[src/rtl/sw_load_ctrl.sv]
// Search-window load controller: issues ROWS reference-memory reads per window and
// tracks the one-cycle-late buffer-chain shifts to flag valid candidate columns.
module sw_load_ctrl #(
   parameter int ROWS     = 23,
   parameter int FILL_LAT = 8,
   parameter int ADDR_W   = 10
) (
   input  logic              clk_i,
   input  logic              rst_n_i,
   input  logic              start_i,
   input  logic [ADDR_W-1:0] base_addr_i,
   input  logic              stall_i,
   output logic              rd_en_o,
   output logic [ADDR_W-1:0] rd_addr_o,
   output logic              shift_en_o,
   output logic              pe_valid_o,
   output logic [4:0]        cand_row_o,
   output logic              busy_o,
   output logic              done_o,
   output logic [1:0]        dbg_state_o
);

   localparam int CNT_W = (ROWS > 1) ? $clog2(ROWS) : 1;
   localparam logic [CNT_W-1:0] C_LAST = CNT_W'(ROWS - 1);
   localparam logic [CNT_W-1:0] C_FILL = CNT_W'(FILL_LAT - 1);

   typedef enum logic [1:0] {
      S_IDLE  = 2'd0,
      S_FETCH = 2'd1,
      S_DRAIN = 2'd2,
      S_DONE  = 2'd3
   } state_t;

   state_t            r_state;
   logic [ADDR_W-1:0] r_base;
   logic [CNT_W-1:0]  r_rd_cnt;
   logic [CNT_W-1:0]  r_sh_cnt;
   logic              r_shift;

   logic              w_issue;
   logic              w_pe;
   logic [CNT_W-1:0]  w_cand;

   assign w_issue = (r_state == S_FETCH) && !stall_i;
   assign w_pe    = r_shift && (r_sh_cnt >= C_FILL);
   assign w_cand  = r_sh_cnt - C_FILL;

   // The shift register models the memory's one-cycle read latency, so an issued
   // read always produces its shift even if stall_i rises in the next cycle.
   always_ff @(posedge clk_i or negedge rst_n_i) begin
      if (!rst_n_i) begin
         r_state  <= S_IDLE;
         r_base   <= '0;
         r_rd_cnt <= '0;
         r_sh_cnt <= '0;
         r_shift  <= 1'b0;
      end else begin
         r_shift <= w_issue;

         if (r_state == S_IDLE && start_i) begin
            r_sh_cnt <= '0;
         end else if (r_shift && r_sh_cnt != C_LAST) begin
            r_sh_cnt <= r_sh_cnt + 1'b1;
         end

         case (r_state)
            S_IDLE: begin
               if (start_i) begin
                  r_state  <= S_FETCH;
                  r_base   <= base_addr_i;
                  r_rd_cnt <= '0;
               end
            end
            S_FETCH: begin
               if (!stall_i) begin
                  if (r_rd_cnt == C_LAST) begin
                     r_state <= S_DRAIN;
                  end else begin
                     r_rd_cnt <= r_rd_cnt + 1'b1;
                  end
               end
            end
            S_DRAIN: begin
               if (r_shift && r_sh_cnt == C_LAST) begin
                  r_state <= S_DONE;
               end
            end
            S_DONE: begin
               r_state <= S_IDLE;
            end
            default: r_state <= S_IDLE;
         endcase
      end
   end

   // Address wraps naturally in ADDR_W bits.
   assign rd_en_o     = w_issue;
   assign rd_addr_o   = r_base + ADDR_W'(r_rd_cnt);
   assign shift_en_o  = r_shift;
   assign pe_valid_o  = w_pe;
   assign cand_row_o  = w_pe ? 5'(w_cand) : 5'd0;
   assign busy_o      = (r_state != S_IDLE);
   assign done_o      = (r_state == S_DONE);
   assign dbg_state_o = r_state;

endmodule

[config.mk]
export PLATFORM = asap7
export DESIGN_NAME = sw_load_ctrl
export DESIGN_NICKNAME = d
export VERILOG_FILES = /design/src/rtl/sw_load_ctrl.sv
export SDC_FILE = /design/constraint.sdc
export NUM_CORES = 1
export LEC_CHECK = 0
export ABC_AREA = 0
export BUFFER_PORTS_ARGS = -buffer_cell BUFx2_ASAP7_75t_R
export CAP_MARGIN = 20
export CORE_ASPECT_RATIO = 1.4
export CORE_UTILIZATION = 30
export CORNER = BC
export DETAILED_ROUTE_END_ITERATION = 10
export GPL_TIMING_DRIVEN = 0
export PLACE_DENSITY = 0.59
export SYNTH_ARGS = -nofsm -noshare
export SYNTH_HDL_FRONTEND = slang
export SYNTH_SLANG_ARGS = --single-unit
[constraint.sdc]
# times in ps, capacitances in fF
create_clock -name clk_i -period 185 [get_ports clk_i]
set_input_delay 9.25 -clock clk_i [delete_from_list [all_inputs] [get_ports clk_i]]
set_output_delay 9.25 -clock clk_i [all_outputs]
set_load 5 [all_outputs]
==> impl_metrics.yaml, run 1 <==
worst_setup_path:
  ff2ff_path_depth: 7
  cp_cell_sequence: "OA22x2 -> OA222x2 -> OA31x2 -> OR5x1 -> XOR2x2 -> BUFx6f"
  critPathMaxFanout: 5
  cp_slowest_cell: "DFFASRHQNx1"
  arrival_ps: 228
  cp.required_ps: 176
  criticalPathCategory: "reg -> out"
  cp-end-kind: "output pin"
  cp-start-kind: "register"
  crit_path_max_incr_delay_ps: 49
floorplanning:
  placementRows: 37
  die_x_um: 9.20
  pin_count: 36
  core_area_um2: 71.2
  start_util_pct: 30.5
  dieArea_um2: 111
  die_h_um: 12.1
power:
  seqPwrFrac_pct: 43.0
  power_density_nw_per_um2: 10200
  power_uw: 327
  p_int_uw: 224
  p_sw_share_pct: 31.3
  combPwrFrac_pct: 31.0
  pwr-share-clk_pct: 26.0
  switchingPower_uw: 102
  vdd_drop_max_mv: 2.92
  p_leak_uw: 0.0203
run:
  max_cap_violations: 0
sta:
  final.min_clock_period_ps: 238
  setup_viol: 14
  hold_viol: 2
  slew_viol_final: 0
  layout_setup_ws_ps: -52.6
  rsz0062_at_grt: "true"
  whs_ps: -0.218
  clock.fmax_mhz: 4210
  relSlewSlack_pct: 75.7
  setup_tns_ps: -333
  fin_crit_sh_pct: 128
  tightest_slew_ps: 77.7
  clock_skew_ps: 3.15
cells_and_area:
  diodes: 0
  stdcell_count: 327
  final_core_util_pct: 44.9
  fin_nets: 269
  synthToLayoutAreaGrowth_pct: 47.1
  drive_above_1_share_pct: 53.4
  fill_cells: 383
route:
  wl_m2_um: 149
  first_pass_iters: 2
  drcViolationCount: 0
  wl_um: 431
  m4_length_um: 39
  highest_layer: "M5"
  wl_m3_um: 234
  ant_nets: 0
  wire_per_inst_um: 1.32
  drt_iter0_drc: 30
  vias: 1665
  drt-vias-per-instance: 5.09
synthesis:
  yosysTopAreaCellShare_pct: 40.1
  ys_types: 30
  seq_area_frac_synth_pct: 40.1
  synthArstFlopShare_pct: 100
  synth-seq-cells: 23
  netlist_area_um2: 21.8
  yosysTopAreaCell: "DFFASRHQNx1"
  ys.flop_type: "DFFASRHQNx1"
  yosysMostFrequentCell: "DFFASRHQNx1"
  syn_inst: 152
  syn_area_per_cell_um2: 0.143
  synth_warnings: 1
  synth_common_cells: "23 x DFFASRHQNx1, 14 x NOR2x1, 11 x XOR2x2"
  yosys-top-cells-area: "DFFASRHQNx1 40%, XOR2x2 8.1%, NOR2x1 5.6%"
placement:
  placed_cells: 283
  pre_cts_slack_ps: -23.9
  dpl.hpwl_um: 306
  portBuffers: 35
  routabilityCongestion: 0.538
cts:
  clock-sinks: 23
  h-tree-depth: 1
  numCtsBuffers: 3
  clkTransAtPathRegs_ps: 28
  cts-root-buf: "BUFx2"
  clock_latency_ps: 35
  clockBufferDepth: 2
  cts_tree: "done"
grt:
  grt_max_degree: 24
  grt_pass1_vias: 1696
  grt_usage_pct: 4.91
  grt_pass1_wl_um: 729
  grt_overflow: 0
outcome:
  status: "complete, but fails checks"
  failed_checks: "negative hold slack, negative setup slack"
hold_path:
  min_path_type: "in -> async"
## cell type report
type                    instances  area, µm²  area share, %
tie cells                      23       1.01           3.14
inverters                       9      0.408           1.28
clock buffers                   4      0.292          0.911
multi-input cells             105       11.4           35.7
well taps                      74       2.16           6.74
plain buffers                   5      0.452           1.41
flip-flops and latches         23       8.72           27.2
repair buffers                 84       7.55           23.6
## cells in the final DEF (no fill, tap or decap)
cell type	synthesis	routed
XOR2x2	11	11
OAI21x1	7	7
NOR2x2	0	2
NAND2x1	8	8
AO21x1	10	10
AOI21x1	2	2
NOR2x1	14	12
INVx2	0	1
BUFx6f	2	14
OR4x1	3	3
OR2x2	4	4
OA22x2	1	1
OA211x2	2	2
DFFASRHQNx1	23	23
OR5x1	2	2
BUFx4f	2	2
BUFx3	3	28
AO32x1	1	1
AND2x4	1	1
XNOR2x2	3	3
AND3x1	10	10
AND4x1	1	1
FAx1	1	1
MAJx2	3	3
OA31x2	1	1
BUFx2	7	49
OR3x1	7	7
AND2x2	9	9
TIEHIx1	1	23
OA222x2	1	1
INVx1	9	8
OA21x2	3	3
## registers in the layout, indices dropped and copies added (netlist names)
name / flops
dbg_state_o: 2
r_sh_cnt: 5
r_base: 10
shift_en_o: 1
r_rd_cnt: 5
## timing repair
item,CTS,global route
resized for setup,47,3
cloned,0,0
setup buffers,22,6
hold buffers,22,0
pin swaps,13,13
setup endpoints to repair,17,19
hold endpoints to repair,35,0
## through the flow
step | cell area (µm²) | hold slack [ps]
2_1_floorplan | 22.7 | -7.65
3_3_place_gp | 27.5 | 22.6
3_5_place_dp | 27.5 | 22.2
4_1_cts | 32.5 | 1.57
5_1_grt | 32.0 | 1.17
6_report | 32.0 | -0.218
## final timing paths
check	start	endpoint	slack [ps]
setup / recovery	r_base[1]$_DFFE_PN0P_	rd_addr_o[9]	-53
hold / removal	rst_n_i	r_sh_cnt[0]$_DFFE_PN0P_	-0.2
setup reg to reg	dbg_state_o[1]$_DFFE_PN0P_	r_rd_cnt[4]$_DFFE_PN0P_	6
hold reg to reg	r_base[9]$_DFFE_PN0P_	r_base[9]$_DFFE_PN0P_	56
max in group asynchronous	rst_n_i	r_sh_cnt[3]$_DFFE_PN0P_	164
min in group clk_i	start_i	dbg_state_o[0]$_DFFE_PN0P_	2
## worst max-delay path, delay by kind of cell, from the launching register on
family / cells / cell delay (ps)
AOI/OAI and AO/OA: 3 / 68
xor gates and xnor gates: 1 / 26
buffers and inverters: 1 / 14
DFF: 1 / 49
and+or+nand+nor: 1 / 35
## kinds of logic after synthesis
family          count (synthesis)  synth area share [%]
simple gates                   59                  24.5
compound gates                 28                  14.3
buf+inv                        23                  7.77
flops                          23                  40.1
xor+xnor                       14                  10.3
fa+ha+maj                       4                  2.75
other cells                     1                 0.201
## power by group through the flow
stage / Combinational, µW / Sequential [µW] / Clock (µW)
floorplan: 53.9 / 144 / 0
global placement: 74.3 / 144 / 0
detailed placement: 74.3 / 144 / 0
CTS: 104 / 140 / 86.6
global route: 105 / 141 / 91.5
finish: 101 / 141 / 84.9
## routing by layer
metal,vias to the layer above,track usage [%]
M7,-,0
M6,0,0
M5,0,0.859
M4,15,1.63
M3,79,11.2
M2,892,10.0
M1,679,-
Note: power is estimated with default switching activity, not from simulation.
==> run 2, diff against run 1 <==
--- a/config.mk
+++ b/config.mk
@@ -12,4 +12,5 @@
 export CORE_UTILIZATION = 30
 export CORNER = BC
+export CTS_CLUSTER_SIZE = 30
 export DETAILED_ROUTE_END_ITERATION = 10
 export GPL_TIMING_DRIVEN = 0
==> constraint.sdc (replaced) <==
# times in ps, capacitances in fF
create_clock -name clk_i -period 185 [get_ports clk_i]
set_input_delay 46.25 -clock clk_i [delete_from_list [all_inputs] [get_ports clk_i]]
set_output_delay 46.25 -clock clk_i [all_outputs]
set_load 5 [all_outputs]
==> run 2 against run 1 <==
  * The run ends with negative setup slack unresolved
  * Sequential share of layout area decreased by 1.0 points
  * Combinational power about the same
  * Clock skew is 0.057 ps lower
  * Wire length rose by 4.9%
  * Register-to-register slack worse by 13 ps
  * Total power up 10%
  * Critical path depth up 1
  * Via count down 3.1%
  * Global-route usage grew 0.11 points
  * First-iteration DRC count shrank 20%
  * Die area unchanged
  * Largest power group unchanged
==> impl_metrics.yaml, run 2 (synthesis gave the netlist of run 1 again) <==
outcome:
  failed_checks: "negative setup slack"
  status: "complete, but fails checks"
placement:
  pre_cts_slack_ps: -60.8
  routabilityCongestion: 0.533
  dpl.hpwl_um: 300
  portBuffers: 35
power:
  p_sw_share_pct: 29.6
  vdd_drop_max_mv: 2.93
  power_density_nw_per_um2: 10800
  pwr-share-clk_pct: 33.1
  seqPwrFrac_pct: 39.1
  p_int_uw: 253
  p_leak_uw: 0.0238
  combPwrFrac_pct: 27.8
  switchingPower_uw: 106
  power_uw: 359
grt:
  grt_usage_pct: 5.03
  grt_max_degree: 24
  grt_overflow: 0
  grt_pass1_vias: 1642
  grt_pass1_wl_um: 735
cells_and_area:
  fill_cells: 383
  diodes: 0
  final_common_cell: "BUFx6f"
  synthToLayoutAreaGrowth_pct: 52.8
  final-seq-area_um2: 8.72
  regMostFlops: "r_base"
  largestRegisters: "r_base (10), r_rd_cnt (5), r_sh_cnt (5)"
  multiInputGateArea_um2: 11.9
  fin_nets: 254
  largest_reg_flops: 10
  layout_common_cells: "28 x BUFx6f, 26 x BUFx3, 23 x DFFASRHQNx1, 23 x TIEHIx1, 19 x BUFx2"
  drive_above_1_share_pct: 53.4
worst_setup_path:
  cp-end-kind: "output pin"
  ff2ff_path_depth: 7
  criticalPathCategory: "reg -> out"
  cp.required_ps: 139
  cp-start-kind: "register"
  reg2reg_from: "dbg_state_o[0]$_DFFE_PN0P_"
  critPathMaxFanout: 5
  arrival_ps: 229
  reg2reg_slack_ps: -7
  reg2reg_to: "r_rd_cnt[4]$_DFFE_PN0P_"
hold_path:
  min_path_type: "in -> async"
sta:
  layout_setup_ws_ps: -90.7
  hold_viol: 0
  tightest_slew_ps: 79.4
  clock_skew_ps: 3.09
  rsz0062_at_grt: "true"
  final.min_clock_period_ps: 276
  slew_viol_final: 0
  setup_viol: 21
  relSlewSlack_pct: 75.2
  clock.fmax_mhz: 3630
  fin_crit_sh_pct: 149
cts:
  h-tree-depth: 1
  cts_tree: "done"
  clock-sinks: 23
  clockBufferDepth: 2
  postCtsHoldBufs: 0
  cts-root-buf: "BUFx2"
  clkTransAtPathRegs_ps: 30
  numCtsBuffers: 3
  clock_latency_ps: 36
floorplanning:
  placementRows: 37
  die_x_um: 9.20
  core_area_um2: 71.2
  start_util_pct: 30.5
  pin_count: 36
  dieArea_um2: 111
  die_h_um: 12.1
route:
  wire_per_inst_um: 1.45
  wl_um: 452
  drt_iter0_drc: 24
  drt-vias-per-instance: 5.17
  vias: 1614
  drcViolationCount: 0
  ant_nets: 0
  first_pass_iters: 2
run:
  max_cap_violations: 0
==> run 2: changes by cell type in the layout (fill, tap and decap cells not counted), moves of 2 or more <==
cell / before / now
INVx1: 8 / 5
BUFx3: 28 / 26
BUFx12f: 0 / 3
BUFx6f: 14 / 28
BUFx2: 49 / 19
AND2x4: 1 / 5
NAND2x1: 8 / 6
AND2x2: 9 / 5
NAND2x2: 0 / 2
==> run 2: what timing repair did <==
| action | CTS | global route |
|---|---|---|
| gates cloned | 0 | 0 |
| endpoints found under the setup margin | 20 | 26 |
| pin swaps | 17 | 11 |
| gates resized for setup | 70 | 25 |
| endpoints found under the hold margin | 0 | 0 |
| setup buffers | 21 | 10 |
==> run 2: area by class of cell <==
| class | count | share of cell area [%] |
|---|---|---|
| Inverter | 9 | 1.62 |
| Tie cell | 23 | 3.03 |
| Tap cell | 74 | 6.49 |
| Timing Repair Buffer | 66 | 23.0 |
| Clock buffer | 4 | 1.36 |
| Buffer | 8 | 2.37 |
| Multi-Input combinational cell | 105 | 35.9 |
| Sequential cell | 23 | 26.2 |
==> run 2: power groups by stage <==
stage | registers [µW] | logic (µW) | clock network, µW
after floorplan | 144 | 54.7 | 0
after global placement | 144 | 75.1 | 0
after detailed placement | 144 | 75.2 | 0
after CTS | 140 | 97.2 | 120
after global routing | 141 | 104 | 125
final | 140 | 100 | 119
==> run 2: per-layer routing <==
layer / part of all wire, % / routed length, µm / vias to the layer above / track usage (%)
M4: 4.6 / 21 / 16 / 1.20
M6: 0 / 0 / 0 / 0
M7: 0 / 0 / - / 0
M1: - / - / 649 / -
M2: 37 / 167 / 886 / 10.3
M5: 2.7 / 12 / 0 / 1.53
M3: 55 / 250 / 63 / 11.3
==> run 2: stage by stage <==
| step | std cells | util [%] | hold WS, ps | TNS (ps) | area, µm² |
|---|---|---|---|---|---|
| floorplan | 174 | - | 29.3 | -310 | 23.2 |
| global placement | 283 | 39.1 | 54.7 | -519 | 27.9 |
| detailed placement | 283 | 39.1 | 54.9 | -526 | 27.9 |
| CTS | 308 | 45.2 | 15.5 | -1036 | 32.2 |
| global route | 312 | 46.7 | 15.1 | -1082 | 33.2 |
| finish | 312 | 46.7 | 15.0 | -955 | 33.2 |
==> run 2: worst max-delay path: stages (launching register included) <==
cell         delay, ps
DFFASRHQNx1         43
BUFx3               17
OA211x2             22
AO21x1              18
OA31x2              22
OR5x1               30
XOR2x2              26
BUFx6f              14
==> run 2: worst max path at each step <==
stage | startpoint | slack [ps] | cells after the start | to
3_5_place_dp | r_base[2]$_DFFE_PN0P_ | -61 | 7 | rd_addr_o[9]
2_1_floorplan | r_base[2]$_DFFE_PN0P_ | -42 | 6 | rd_addr_o[9]
3_3_place_gp | r_base[2]$_DFFE_PN0P_ | -61 | 7 | rd_addr_o[9]
5_1_grt | r_base[3]$_DFFE_PN0P_ | -96 | 7 | rd_addr_o[9]
4_1_cts | r_rd_cnt[0]$_DFFE_PN0P_ | -94 | 7 | rd_addr_o[9]
6_report | r_base[3]$_DFFE_PN0P_ | -91 | 7 | rd_addr_o[9]
==> run 3, diff against run 2 <==
Settings changed: CORE_ASPECT_RATIO 1.4 to unset, CORE_UTILIZATION 30 to 50, PLACE_DENSITY 0.59 to 0.85, RECOVER_POWER set to 100.
==> run 3 against run 2 <==
  * The flow still finishes with violations (negative setup slack)
  * Global-route usage rose by 2.4 points
  * Critical path depth unchanged
  * Die area fell by 33%
  * Total power down 12%
  * Hold slack better by 2.8 ps
  * Clock skew fell by 0.33 ps
  * Maximum frequency shrank 0.33%
  * Via count is 3.7% higher
  * Largest cell class unchanged
  * Largest power group unchanged
==> impl_metrics.yaml, run 3 (synthesis gave the netlist of run 1 again) <==
sta:
  hold_viol: 0
  relSlewSlack_pct: 75.9
  setup_viol: 21
  setup_tns_ps: -950
  final.min_clock_period_ps: 277
  rsz0062_at_grt: "true"
  clock_skew_ps: 2.76
  slew_viol_final: 0
  whs_ps: 17.7
  clock.fmax_mhz: 3610
  tightest_slew_ps: 77.2
  layout_setup_ws_ps: -91.6
  fin_crit_sh_pct: 150
grt:
  grt_max_degree: 24
  grt_usage_pct: 7.41
  grt_pass1_wl_um: 719
  grt_pass1_vias: 1573
  grt_overflow: 0
cells_and_area:
  largest_reg_flops: 10
  layout_common_cells: "27 x BUFx2, 24 x BUFx6f, 23 x DFFASRHQNx1, 23 x TIEHIx1, 20 x BUFx3"
  drive_above_1_share_pct: 51.9
  final_common_cell: "BUFx2"
  regMostFlops: "r_base"
  fill_cells: 204
  diodes: 0
  largestRegisters: "r_base (10), r_rd_cnt (5), r_sh_cnt (5)"
  final_area_um2: 31.0
  synthToLayoutAreaGrowth_pct: 42.4
  fin_nets: 249
route:
  wl_um: 446
  drcViolationCount: 0
  vias: 1673
  wire_per_inst_um: 1.59
  ant_nets: 0
  first_pass_iters: 3
  drt_iter0_drc: 37
  drt-vias-per-instance: 5.95
floorplanning:
  dieArea_um2: 73.9
  core_area_um2: 42.3
  die_h_um: 8.60
  placementRows: 24
  start_util_pct: 51.4
  die_x_um: 8.60
  pin_count: 36
placement:
  postPlaceCellArea_um2: 27.1
  portBuffers: 35
  routabilityCongestion: 0.506
  dpl.hpwl_um: 280
cts:
  cts-root-buf: "BUFx2"
  clockBufferDepth: 2
  clock_latency_ps: 35
  h-tree-depth: 1
  cts_tree: "done"
  numCtsBuffers: 3
  clock-sinks: 23
  clkTransAtPathRegs_ps: 28
power:
  vdd_drop_max_mv: 3.00
  power_uw: 318
  power_density_nw_per_um2: 10300
  p_leak_uw: 0.0217
run:
  max_cap_violations: 0
worst_setup_path:
  cp-end-kind: "output pin"
  criticalPathCategory: "reg -> out"
  critPathMaxFanout: 5
  cp.required_ps: 139
  cp-start-kind: "register"
  arrival_ps: 230
outcome:
  status: "complete, but fails checks"
  failed_checks: "negative setup slack"
hold_path:
  min_path_type: "in -> async"
run 3: final cells by class:
type	count	area [µm²]	area share, %
buffer	7	0.612	1.98
clock buffer	4	0.292	0.942
inverter	9	0.437	1.41
multi-input combinational	105	12.0	38.6
sequential	23	8.72	28.2
tap	48	1.40	4.52
tie	23	1.01	3.25
timing repair buffer	62	6.55	21.1
run 3: routing by layer:
layer / global-route usage (%) / vias to the layer above / wire, µm
M1: - / 639 / -
M2: 15.7 / 876 / 146
M3: 15.3 / 133 / 234
M4: 2.08 / 25 / 46
M5: 2.76 / 0 / 17
M6: 0 / 0 / 0
M7: 0 / - / 0
run 3: where the power goes:
part	switching (µW)	internal, µW
Sequential	2.30	138
Combinational	42.8	50.1
Clock	55.2	29.1
Total	100	217
run 3: what timing repair did:
action,in CTS,in global routing
hold endpoints to repair,0,0
hold buffers,0,0
pin swaps,13,13
setup buffers,20,8
setup endpoints to repair,20,21
gates resized for setup,65,15
gates cloned,0,0
run 3: worst max-delay path: stages (launching register included):
cell and delay, ps:
DFFASRHQNx1 42, BUFx3 17, OA22x2 20, OA222x2 23
OA31x2 23, OR5x1 30, XOR2x2 26, BUFx6f 14
run 3: stage by stage:
stage | worst slack (ps) | utilization, % | instances
3_5_place_dp | -60.4 | 64.0 | 257
4_1_cts | -93.5 | 73.0 | 281
3_3_place_gp | -60.0 | 64.0 | 257
5_1_grt | -97.7 | 73.1 | 281
2_1_floorplan | -42.5 | - | 174
6_report | -91.6 | 73.1 | 281
run 3: path summary, 6_finish.rpt:
| path | from | to | slack, ps | cells after the start |
|---|---|---|---|---|
| max reg2reg | dbg_state_o[0]$_DFFE_PN0P_ | r_rd_cnt[4]$_DFFE_PN0P_ | -4 | 6 |
| max in group asynchronous | rst_n_i | r_sh_cnt[4]$_DFFE_PN0P_ | 150 | 1 |
| max | r_rd_cnt[1]$_DFFE_PN0P_ | rd_addr_o[9] | -92 | 7 |
| min | rst_n_i | r_base[2]$_DFFE_PN0P_ | 18 | 1 |
| min in group clk_i | base_addr_i[4] | r_base[4]$_DFFE_PN0P_ | 20 | 2 |
| min reg2reg | r_base[9]$_DFFE_PN0P_ | r_base[9]$_DFFE_PN0P_ | 57 | 2 |
